### src/rtl/pmem_arbiter.sv
// Merges I-cache and D-cache line requests onto one physical-memory bus.
// The granted requester owns the bus until pmem_resp; priority alternates on each completion.
module pmem_arbiter #(
  parameter int ADDR_WIDTH = 16,
  parameter int LINE_WIDTH = 128
) (
  input  logic                  clk,
  input  logic                  reset,
  input  logic                  i_pmem_read,
  input  logic [ADDR_WIDTH-1:0] i_pmem_address,
  output logic [LINE_WIDTH-1:0] i_pmem_rdata,
  output logic                  i_pmem_resp,
  input  logic                  d_pmem_read,
  input  logic                  d_pmem_write,
  input  logic [ADDR_WIDTH-1:0] d_pmem_address,
  input  logic [LINE_WIDTH-1:0] d_pmem_wdata,
  output logic [LINE_WIDTH-1:0] d_pmem_rdata,
  output logic                  d_pmem_resp,
  output logic                  pmem_read,
  output logic                  pmem_write,
  output logic [ADDR_WIDTH-1:0] pmem_address,
  output logic [LINE_WIDTH-1:0] pmem_wdata,
  input  logic [LINE_WIDTH-1:0] pmem_rdata,
  input  logic                  pmem_resp
);

  typedef enum logic [1:0] {
    IDLE  = 2'd0,
    GNT_I = 2'd1,
    GNT_D = 2'd2
  } state_t;

  typedef enum logic {
    PRIO_I = 1'b0,
    PRIO_D = 1'b1
  } prio_t;

  state_t state, state_nxt;
  prio_t  prio, prio_nxt;
  logic   d_req;
  logic   grant_i;
  logic   grant_d;
  logic   done;

  always_comb begin
    state_nxt = state;
    prio_nxt  = prio;
    grant_i   = 1'b0;
    grant_d   = 1'b0;
    done      = 1'b0;
    d_req     = d_pmem_read | d_pmem_write;
    case (state)
      IDLE: begin
        // pmem_resp arriving here (e.g. from an abandoned transfer) is deliberately ignored
        if (i_pmem_read && (!d_req || prio == PRIO_I)) begin
          grant_i   = 1'b1;
          state_nxt = GNT_I;
        end else if (d_req) begin
          grant_d   = 1'b1;
          state_nxt = GNT_D;
        end
      end
      GNT_I: begin
        if (pmem_resp) begin
          done      = 1'b1;
          state_nxt = IDLE;
          prio_nxt  = PRIO_D;
        end
      end
      GNT_D: begin
        if (pmem_resp) begin
          done      = 1'b1;
          state_nxt = IDLE;
          prio_nxt  = PRIO_I;
        end
      end
      default: state_nxt = IDLE;
    endcase
  end

  // Only the response is steered; read data simply mirrors the bus to both caches.
  assign i_pmem_rdata = pmem_rdata;
  assign d_pmem_rdata = pmem_rdata;
  assign i_pmem_resp  = !reset && (state == GNT_I) && pmem_resp;
  assign d_pmem_resp  = !reset && (state == GNT_D) && pmem_resp;

  always_ff @(posedge clk) begin
    if (reset) begin
      state        <= IDLE;
      prio         <= PRIO_I;
      pmem_read    <= 1'b0;
      pmem_write   <= 1'b0;
      pmem_address <= '0;
      pmem_wdata   <= '0;
    end else begin
      state <= state_nxt;
      prio  <= prio_nxt;
      if (grant_i) begin
        pmem_address <= i_pmem_address;
        pmem_read    <= 1'b1;
        pmem_write   <= 1'b0;
      end else if (grant_d) begin
        // A simultaneous read+write from the D side is treated as a write
        pmem_address <= d_pmem_address;
        pmem_wdata   <= d_pmem_wdata;
        pmem_write   <= d_pmem_write;
        pmem_read    <= !d_pmem_write;
      end else if (done) begin
        pmem_read    <= 1'b0;
        pmem_write   <= 1'b0;
      end
    end
  end

endmodule

### config.mk
export PLATFORM = ihp-sg13g2
export DESIGN_NAME = pmem_arbiter
export DESIGN_NICKNAME = d
export VERILOG_FILES = /design/src/rtl/pmem_arbiter.sv
export SDC_FILE = /design/constraint.sdc
export NUM_CORES = 1
export LEC_CHECK = 0
export BUFFER_PORTS_ARGS = -buffer_cell sg13g2_buf_2
export CAP_MARGIN = 10
export CORE_AREA = 18 18 224 227
export DETAILED_ROUTE_END_ITERATION = 10
export DIE_AREA = 0 0 242 245
export GPL_TIMING_DRIVEN = 0
export HOLD_SLACK_MARGIN = 0.02
export PLACE_DENSITY = 0.75
export SKIP_CTS_REPAIR_TIMING = 1
export SLEW_MARGIN = 20
export SYNTH_ARGS = -nofsm -noshare
export SYNTH_HDL_FRONTEND = slang
export SYNTH_SLANG_ARGS = --single-unit
### constraint.sdc
create_clock -name clk -period 2.1 [get_ports clk]
set_input_delay 0.105 -clock clk [delete_from_list [all_inputs] [get_ports clk]]
set_output_delay 0.105 -clock clk [all_outputs]
set_load 0.1 [all_outputs]
---- Word level (Yosys, flattened, before mapping) ----
Index checks and enable logic that the tools add are counted.
cells by class
  $mul .................................... 0
  divide/modulo/power cells ............... 0
  muxes and demuxes ....................... 20
  bitwise logic cells ..................... 3
  order comparisons ....................... 0
  shift operators ......................... 0
  equality and inequality tests ........... 6
  reductions and logical operators ........ 19
  add/sub/neg operators ................... 0
operators by type and width
  cell                  number
  $mux W16              2
  $mux W1               13
  $mux W2               3
  $reduce_bool A2 Y1    3
  $logic_and A1 B1 Y1   5
  $ne A2 B2 Y1 const B  2
  $pmux W2 S2           1
  $reduce_and A2 Y1     2
  $reduce_or A2 Y1      2
  $logic_not A1 Y1      3
  $ne A3 B3 Y1 const B  1
  $reduce_and A3 Y1     1
  $reduce_bool A3 Y1    1
  $eq A2 B1 Y1 const B  1
  $eq A2 B2 Y1 const B  1
  $logic_not A2 Y1      1
  $ne A2 B1 Y1 const B  1
  $not A1 Y1            2
  $pmux W1 S2           1
  $logic_or A1 B1 Y1    1
  $or A1 B1 Y1          1
storage, ports and cells
  RAM bits ................................ 0
  memories kept ........................... 0
  latch bits .............................. 0
  memory bits (read-only) ................. 0
  output and inout bits ................... 404
  flip-flop bits (word level) ............. 149

---- Depth between registers and ports, before layout ----
Gate-level depths: netlist of run 1.
  depth in word-level cells ............... 8
  mapped depth ............................ 8

---- Worst setup path before layout of run 1 ----
OpenSTA, ideal clock, no wires.
  path type ............................... register to output
  from .................................... register state[1]
  to ...................................... output port d_pmem_resp
  setup slack ............................. 0.394 ns
  path buffers ............................ 1
  arrival ................................. 1.601 ns
  cell stages (with the launch flop) ...... 4
  cells stage by stage .................... dfrbpq_1 > buf_16 > inv_1 > nor4_1
between the ends
  word-level cells in the longest chain between the ends .. 3
RTL lines
  what                               line  text
  start: declaration                 38    state_t state, state_nxt;
  start signal: assignment           96    state <= state_nxt;
  $eq A2 B2 Y1                       85    assign d_pmem_resp = !reset && (state == GNT_D) && pmem_resp;
  $logic_and A1 B1 Y1 (2 in series)  85
  end: declaration                   18    output logic d_pmem_resp,
No other way between the ends.

---- Worst setup path in the final report of run 1 ----
  from .................................... register state[1]
  to ...................................... register pmem_address[2]
between the ends
  word-level cells in the longest chain between the ends .. 3
  elaborated cells on any way between the ends .. 5
RTL lines
  what                                                   line  text
  $logic_not A2 Y1 (*)                                   52    case (state)
  $mux W1                                                52
  $mux W16 / $reduce_bool A2 Y1 (equally long branches)  -
  end signal: assignment                                 99    pmem_address <= i_pmem_address;
  end signal: assignment                                 104   pmem_address <= d_pmem_address;
  end: declaration                                       21    output logic [ADDR_WIDTH-1:0] pmem_address,
Every way passes the cells marked *; elsewhere a longest branch is shown, timed or not.
A chain may end at the register's enable or synchronous reset.

==> results of run 1 <==
final cells by class:
type	count	area [um^2]
inverter	3	16.33
fill	2179	17250
clock inverter	11	59.88
timing repair buffer	787	8303
buffer	310	2878
clock buffer	49	1504
tie	149	1081
sequential	149	7299
multi-input combinational	464	4315
per-layer routing:
metal | wire, um | part of all wire (%) | track usage, %
Metal2 | 33440 | 56 | 28.53
Metal3 | 24290 | 41 | 17.86
Metal4 | 2173 | 3.6 | 0.08696
Metal5 | 56 | 0.093 | 0
through the flow:
| step | instance area, um^2 | util [%] | cells | hold WS (ns) |
|---|---|---|---|---|
| 3_5_place_dp | 21090 | 49.38 | 1691 | 0.2743 |
| 6_report | 25460 | 59.60 | 1922 | 0.03727 |
| 4_1_cts | 22650 | 53.04 | 1751 | -0.1307 |
| 2_1_floorplan | 15590 | - | 1075 | 0.2042 |
| 3_3_place_gp | 20740 | 48.56 | 1643 | 0.2715 |
| 5_1_grt | 25460 | 59.60 | 1922 | 0.02431 |
final timing paths:
check                                  start                           end  slack, ns  cells after the start
hold reg to reg   pmem_wdata[0]$_SDFFE_PP0P_    pmem_wdata[0]$_SDFFE_PP0P_       0.30                      2
hold / removal                   i_pmem_read         state[1]$_SDFFE_PP0P_       0.04                      4
setup reg to reg       state[1]$_SDFFE_PP0P_  pmem_address[2]$_SDFFE_PP0P_       0.15                     10
setup / recovery       state[1]$_SDFFE_PP0P_  pmem_address[2]$_SDFFE_PP0P_       0.15                     10
synthesized netlist by cell type (2+ instances only):
library cell / n / area share [%]
buf_1: 272 / 14
nand2_1: 216 / 11
dfrbpq_1: 149 / 50
a21oi_1: 88 / 5.5
a21oi_2: 60 / 6.0
nand2_2: 60 / 4.5
a22oi_1: 17 / 1.3
buf_4: 12 / 1.2
buf_16: 10 / 3.1
buf_8: 9 / 1.5
buf_2: 7 / 0.44
nand3_1: 5 / 0.31
inv_1: 3 / 0.11
nor3_1: 3 / 0.19
o21ai_1: 3 / 0.19
or2_1: 2 / 0.13
registers in the layout (all words and copies together) (netlist names):
name          flops
state             2
pmem_wdata      128
prio              1
pmem_write        1
pmem_read         1
pmem_address     16
critical path: cells and delay by family (launching register included):
kind	cells	cell delay, ns
buffers and inverters	6	1.10
AND/OR/NAND/NOR	2	0.32
flip-flops	1	0.20
AO/OA/AOI/OAI	2	0.20
power by group:
| part | internal [mW] | switching (mW) |
|---|---|---|
| clock network | 2.27 | 1.07 |
| registers | 4.14 | 0.0842 |
| logic | 0.911 | 2.33 |
| total | 7.33 | 3.49 |
cells by family (layout without fill, tap and decap cells):
group,Yosys count,after routing,share of synthesized area [%]
other cells,1,149,0.05000
flops,149,149,50.29
xor+xnor,1,1,0.1000
simple gates,293,293,16.45
mux,1,1,0.1250
buf+inv,313,1160,19.94
compound gates,169,169,13.05
==> flow_metrics.py, run 1 <==
metrics = {
    "synthesis": {
        "synth_seq_area_share_pct": 50.29,
        "syn_area_mm2": 0.01452,
        "synth-main-ff-cell": "dfrbpq_1",
        "ys_warn_count": 1,
        "synth_cells": 927,
        "ys_ff_latch": 149,
        "synth_cell_types": 27,
        "avgSynthCellArea_um2": 15.66,
    },
    "global_routing": {
        "grt_max_degree": 17,
        "grt_pass1_wl_um": 74330,
        "grt_pass1_vias": 8785,
        "grt.total_usage_pct": 11.36,
        "grt.overflow.total": 0,
        "grt_antenna_before_repair": 0,
    },
    "timing": {
        "finalHoldViolCount": 0,
        "timing.final.crit_share_pct": 92.75,
        "fin_setup_tns_ns": 0,
        "setup_violations": 0,
        "worstMarginPinSlew_ns": 0.3032,
        "skew_ns": 0.01743,
        "fmax_ghz": 0.5134,
        "layout_setup_ws_ns": 0.1522,
        "drv_fanout": 1,
        "drv_slew": 0,
        "grt_setup_unrepaired": "no",
        "relSlewSlack_pct": 87.91,
        "period_needed_ns": 1.948,
    },
    "job": {
        "drv_cap": 0,
    },
    "clocking": {
        "numCtsBuffers": 49,
        "cts_tree": "built",
        "cts_buffer_depth": 3,
        "clkTransAtPathRegs_ns": 0.03,
        "clk_latency_ns": 0.38,
        "cts.htree.levels": 5,
        "cts_root_buf": "buf_8",
        "clock_sinks": 149,
    },
    "place": {
        "place_ws_ns": -0.3637,
        "dp_hpwl_um": 45840,
        "place_congestion": 0.6848,
        "portBuffers": 568,
    },
    "floorplan": {
        "coreArea_mm2": 0.04271,
        "fp.dieW_um": 242,
        "die_y_um": 245,
        "fp-row-count": 55,
        "dieArea_mm2": 0.05929,
        "ios": 698,
        "start_util_pct": 33.98,
        "taps": 0,
    },
    "route": {
        "drtIter0Drc": 493,
        "wl_per_cell_um": 31.20,
        "vias": 9577,
        "wl_um": 59960,
        "ant_nets": 0,
        "route.detailed.drc": 0,
        "viasPerCell": 4.983,
        "first_pass_iters": 4,
    },
    "setup_path": {
        "crit_slowest_cell": "dlygate4sd3_1",
        "critPathMaxFanout": 8,
        "path_cells": "buf_16 -> nor2_2 -> and3_2 -> buf_16 -> buf_2 -> buf_16 -> buf_4 -> a22oi_1 -> a21oi_1 -> dlygate4sd3_1",
        "slowest_delay_ns": 0.39,
        "required_ns": 2.34,
        "arrival_ns": 2.19,
        "critical_path_class": "flop to flop",
        "start_kind": "flop",
        "cp_common_cell": "buf_16",
        "critPathCaptureType": "flop",
    },
    "cells_and_area": {
        "fin_nets": 2207,
        "n_antenna_cell": 0,
        "layout_common_cells": "buf_2, buf_1, nand2_1",
        "drive_gt1_share_pct": 40.58,
        "final_common_cell": "buf_2",
        "syn_to_final_growth_pct": 75.37,
    },
    "power": {
        "p_leak_nw": 1328,
        "power_mw": 10.82,
        "ir_drop_uv": 9894,
        "p_per_area_mw_per_mm2": 425.0,
    },
    "min_path": {
        "hold_path.class": "input pin to flop",
    },
    "outcome": {
        "status": "finished, violations left",
        "violations": "fanout limit",
    },
}
No activity file was read; power rests on OpenSTA's default activity.
==> inputs of run 2 (changes only) <==
PLACE_DENSITY = 0.77   (was 0.75)
==> run 2 against run 1 <==
Clock skew decreased by 0.0018 ns. First-iteration DRC count increased by 46%. The flow still finishes with violations (fanout limit). Total power decreased by 0.12%. Largest power group unchanged. Critical endpoint is now pmem_wdata[127]$_SDFFE_PP0P_. Die area unchanged. Setup slack got worse by 0.020 ns. Fmax decreased by 1.0%. Critical path depth unchanged. Hold slack improved by 0.021 ns.
==> flow_metrics.py, run 2 (synthesized netlist as in run 1, its figures left out) <==
metrics = {
    "outcome": {
        "status": "finished, violations left",
        "violations": "fanout limit",
    },
    "place": {
        "place_congestion": 0.6810,
        "portBuffers": 568,
        "dp_hpwl_um": 46220,
    },
    "setup_path": {
        "start_kind": "flop",
        "required_ns": 2.35,
        "arrival_ns": 2.22,
        "r2r_cells": 10,
        "critPathMaxFanout": 8,
        "critical_path_class": "flop to flop",
        "reg2reg_to": "pmem_wdata[127]$_SDFFE_PP0P_",
        "r2r_start": "state[1]$_SDFFE_PP0P_",
        "ff2ff_setup_slack_ns": 0.13,
        "critPathCaptureType": "flop",
    },
    "power": {
        "p_per_area_mw_per_mm2": 424.5,
        "power_mw": 10.81,
        "ir_drop_uv": 9147,
        "p_leak_nw": 1332,
    },
    "timing": {
        "worstMarginPinSlew_ns": 0.2820,
        "relSlewSlack_pct": 88.75,
        "setup_violations": 0,
        "fmax_ghz": 0.5081,
        "drv_fanout": 1,
        "finalHoldViolCount": 0,
        "drv_slew": 0,
        "skew_ns": 0.01561,
        "fin_setup_tns_ns": 0,
        "timing.final.crit_share_pct": 93.73,
        "period_needed_ns": 1.968,
        "grt_setup_unrepaired": "no",
    },
    "cells_and_area": {
        "syn_to_final_growth_pct": 75.37,
        "largest-register": "pmem_wdata",
        "n_antenna_cell": 0,
        "layout_common_cells": "buf_2, buf_1, nand2_1",
        "largest_register_ffs": 128,
        "largestRegisters": "pmem_wdata (128), pmem_address (16), state (2)",
        "final_common_cell": "buf_2",
        "fin_nets": 2207,
        "drive_gt1_share_pct": 40.58,
    },
    "job": {
        "drv_cap": 0,
    },
    "clocking": {
        "cts_tree": "built",
        "cts.htree.levels": 5,
        "clock_sinks": 149,
        "clk_latency_ns": 0.37,
        "cts_root_buf": "buf_8",
        "clkTransAtPathRegs_ns": 0.03,
        "cts_buffer_depth": 3,
        "numCtsBuffers": 49,
    },
    "route": {
        "vias": 9634,
        "first_pass_iters": 5,
        "viasPerCell": 5.012,
        "wl_um": 60250,
        "route.detailed.drc": 0,
        "ant_nets": 0,
        "wl_per_cell_um": 31.35,
        "drtIter0Drc": 721,
    },
    "global_routing": {
        "grt_pass1_vias": 8749,
        "grt_pass1_wl_um": 73740,
        "grt_antenna_before_repair": 1,
        "grt.overflow.total": 0,
        "grt_max_degree": 17,
        "grt.total_usage_pct": 11.28,
    },
    "floorplan": {
        "die_y_um": 245,
        "coreArea_mm2": 0.04271,
        "fp.dieW_um": 242,
        "fp-row-count": 55,
        "ios": 698,
        "taps": 0,
        "dieArea_mm2": 0.05929,
        "start_util_pct": 33.98,
    },
    "min_path": {
        "hold_path_depth": 4,
        "hp-start": "i_pmem_read",
        "hold_path.class": "input pin to flop",
        "hold_path_end": "pmem_read$_SDFFE_PP0P_",
    },
}
## run 2: cell counts in the layout (fill, tap and decap cells not counted)
No cell type changed its count.
## run 2: how the worst max path moves through the flow
| stage | depth (start not counted) | to | startpoint | slack [ns] |
|---|---|---|---|---|
| 5_1_grt | 10 | pmem_address[10]$_SDFFE_PP0P_ | state[1]$_SDFFE_PP0P_ | 0.003 |
| 3_3_place_gp | 8 | pmem_wdata[43]$_SDFFE_PP0P_ | state[1]$_SDFFE_PP0P_ | 0.94 |
| 4_1_cts | 11 | pmem_wdata[67]$_SDFFE_PP0P_ | state[1]$_SDFFE_PP0P_ | -0.35 |
| 6_report | 10 | pmem_wdata[127]$_SDFFE_PP0P_ | state[1]$_SDFFE_PP0P_ | 0.13 |
| 2_1_floorplan | 3 | d_pmem_resp | state[1]$_SDFFE_PP0P_ | 0.39 |
| 3_5_place_dp | 11 | pmem_wdata[67]$_SDFFE_PP0P_ | state[1]$_SDFFE_PP0P_ | -0.31 |
## run 2: final cells by class
type	count	area [um^2]
tie cells	149	1081
fillers	2150	17250
multi-input cells	464	4315
repair buffers	787	8303
inverters	3	16.33
clock inverters	11	59.88
plain buffers	310	2878
flip-flops and latches	149	7299
clock buffers	49	1504
## run 2: power breakdown
part	switching [mW]	internal (mW)	total [mW]
Combinational	2.33	0.910	3.24
Clock	1.06	2.27	3.34
Sequential	0.0827	4.14	4.22
Total	3.48	7.33	10.8
## run 2: metal layers
layer	share of wire, %	routed length, um	track usage [%]	vias up
Metal4	4.6	2776	0.5073	4
Metal5	0.025	15	0	-
Metal1	-	-	-	4674
Metal2	54	32250	26.94	4570
Metal3	42	25210	18.51	386
## run 2: worst max-delay path: stages (launching register included)
cell and delay, ns:
dfrbpq_1 0.20, buf_16 0.09, nor2_2 0.12, and3_2 0.20
buf_16 0.08, buf_2 0.21, buf_8 0.14, buf_1 0.22
nand2_1 0.11, a21oi_1 0.09, dlygate4sd3_1 0.39
## run 2: per-stage QoR
stage          instances  cell area (um^2)  utilization, %  setup WS [ns]  hold WS [ns]
2_1_floorplan       1075             15590               -         0.3938        0.2042
3_3_place_gp        1643             20740           48.56         0.9442        0.2723
3_5_place_dp        1691             21090           49.38        -0.3133        0.2738
4_1_cts             1751             22650           53.04        -0.3522       -0.1262
5_1_grt             1922             25460           59.60       0.002556       0.02883
6_report            1922             25460           59.60         0.1318       0.05839
==> inputs of run 3 (changes only) <==
BUFFER_PORTS_ARGS = not set   (was -buffer_cell sg13g2_buf_2)
CELL_PAD_IN_SITES_DETAIL_PLACEMENT = 0   (was not set)
CELL_PAD_IN_SITES_GLOBAL_PLACEMENT = 1   (was not set)
DONT_BUFFER_PORTS = 1   (was not set)
PLACE_DENSITY = 0.73   (was 0.77)
clock period = 1.9 ns   (was 2.1 ns; I/O delays follow)
==> run 3 against run 2 <==
The flow still finishes with violations (fanout limit). Fmax grew 8.7%. Setup slack lost 0.042 ns. Combinational power shrank 33%. Hold slack lost 0.028 ns. Utilization shrank 12 points. Total power grew 5.6%. Die area is the same.
==> flow_metrics.py, run 3 (synthesized netlist as in run 1, its figures left out) <==
metrics = {
    "place": {
        "dp_hpwl_um": 39750,
        "portBuffers": 0,
        "dp.cells": 1123,
        "dpl_cell_area_mm2": 0.01594,
        "place_congestion": 0.6330,
    },
    "route": {
        "wl_um": 48300,
        "wl_metal2_um": 25690,
        "route.detailed.drc": 0,
        "wl_per_cell_um": 35.54,
        "ant_nets": 0,
        "wl_metal3_um": 22110,
        "drtIter0Drc": 250,
        "wl_metal4_um": 501,
        "first_pass_iters": 4,
        "vias": 6998,
        "viasPerCell": 5.149,
    },
    "timing": {
        "finalHoldViolCount": 0,
        "period_needed_ns": 1.810,
        "drv_slew": 0,
        "drv_fanout": 1,
        "fmax_ghz": 0.5524,
        "fin_setup_tns_ns": 0,
        "worstMarginPinSlew_ns": 0.9553,
        "relSlewSlack_pct": 61.90,
        "skew_ns": 0.02043,
        "setup_violations": 0,
        "timing.final.crit_share_pct": 95.28,
        "holdWs_ns": 0.03086,
    },
    "cells_and_area": {
        "final_common_cell": "buf_1",
        "fillCellCount": 2415,
        "multi_input_area_mm2": 0.004333,
        "drive_gt1_share_pct": 15.75,
        "fin_nets": 1644,
        "largest_register_ffs": 128,
        "layout_common_cells": "buf_1, nand2_1, dlygate4sd3_1",
        "ff_latch_area_mm2": 0.007299,
        "n_antenna_cell": 0,
        "largest-register": "pmem_wdata",
        "syn_to_final_growth_pct": 40.60,
        "final_core_utilization_pct": 47.78,
        "final_cell_count_no_fill": 1359,
        "largestRegisters": "pmem_wdata (128), pmem_address (16), state (2)",
        "final_area_mm2": 0.02041,
    },
    "clocking": {
        "cts.htree.levels": 5,
        "cts_root_buf": "buf_8",
        "cts_tree": "built",
        "clock_sinks": 149,
        "numCtsBuffers": 49,
        "clk_latency_ns": 0.38,
        "cts_buffer_depth": 3,
        "clkTransAtPathRegs_ns": 0.03,
    },
    "setup_path": {
        "critical_path_class": "flop to flop",
        "start_kind": "flop",
        "reg2reg_to": "pmem_wdata[127]$_SDFFE_PP0P_",
        "startpoint": "state[1]$_SDFFE_PP0P_",
        "critPathMaxFanout": 8,
        "ff2ff_setup_slack_ns": 0.09,
        "r2r_start": "state[1]$_SDFFE_PP0P_",
        "required_ns": 2.15,
        "critPathCaptureType": "flop",
        "arrival_ns": 2.06,
        "r2r_cells": 10,
        "crit_end": "pmem_wdata[127]$_SDFFE_PP0P_",
    },
    "power": {
        "p_leak_nw": 1569,
        "p_per_area_mw_per_mm2": 559.0,
        "ir_drop_uv": 11370,
    },
    "outcome": {
        "status": "finished, violations left",
        "violations": "fanout limit",
    },
    "global_routing": {
        "grt.total_usage_pct": 9.731,
        "grt_pass1_vias": 6708,
        "grt_antenna_before_repair": 0,
        "grt_max_degree": 17,
        "grt.overflow.total": 0,
        "grt_pass1_wl_um": 62900,
    },
    "job": {
        "drv_cap": 0,
    },
    "floorplan": {
        "fp.dieW_um": 242,
        "start_util_pct": 33.98,
        "ios": 698,
        "taps": 0,
        "coreArea_mm2": 0.04271,
        "die_y_um": 245,
        "fp-row-count": 55,
        "dieArea_mm2": 0.05929,
    },
    "min_path": {
        "hold_path.class": "input pin to flop",
        "hold_path_depth": 4,
    },
}
[run 3: through the flow]
stage | power, mW | worst slack (ns)
after floorplan | 7.193 | 0.2038
after global placement | 7.466 | -0.01337
after detailed placement | 7.535 | -0.5743
after CTS | 11.23 | -0.5915
after global routing | 11.77 | -0.006420
final | 11.41 | 0.08964
[run 3: worst max-delay path: stages (launching register included)]
cell and delay (ns):
dfrbpq_1 0.20, buf_16 0.09, nor2_2 0.10, and3_2 0.19, buf_16 0.08, buf_4 0.16
buf_8 0.11, buf_1 0.18, nand2_1 0.12, a21oi_1 0.08, dlygate4sd3_1 0.38
[run 3: report_power, final]
group | internal (mW) | switching, mW
sequential | 4.58 | 0.983
clock | 2.51 | 1.15
combinational | 0.656 | 1.53
total | 7.75 | 3.66
[run 3: routing by layer]
layer,track usage [%],part of all wire [%],vias up
Metal4,0,1.0,0
Metal5,0,0,-
Metal2,22.57,53,3367
Metal3,16.84,46,77
Metal1,-,-,3554
[run 3: layout make-up]
type                       instances  area share, %
timing repair buffer             224          15.86
buffer                           310          14.10
sequential                       149          35.77
inverter                           3        0.08001
clock inverter                    11         0.2934
tie                              149          5.299
clock buffer                      49          7.370
multi-input combinational        464          21.23
[run 3: worst min path at each step]
stage | start | endpoint
6_report | i_pmem_read | pmem_address[2]$_SDFFE_PP0P_
5_1_grt | d_pmem_read | state[1]$_SDFFE_PP0P_
4_1_cts | d_pmem_wdata[78] | pmem_wdata[78]$_SDFFE_PP0P_
3_5_place_dp | d_pmem_wdata[85] | pmem_wdata[85]$_SDFFE_PP0P_
3_3_place_gp | d_pmem_wdata[91] | pmem_wdata[91]$_SDFFE_PP0P_
2_1_floorplan | d_pmem_wdata[32] | pmem_wdata[32]$_SDFFE_PP0P_
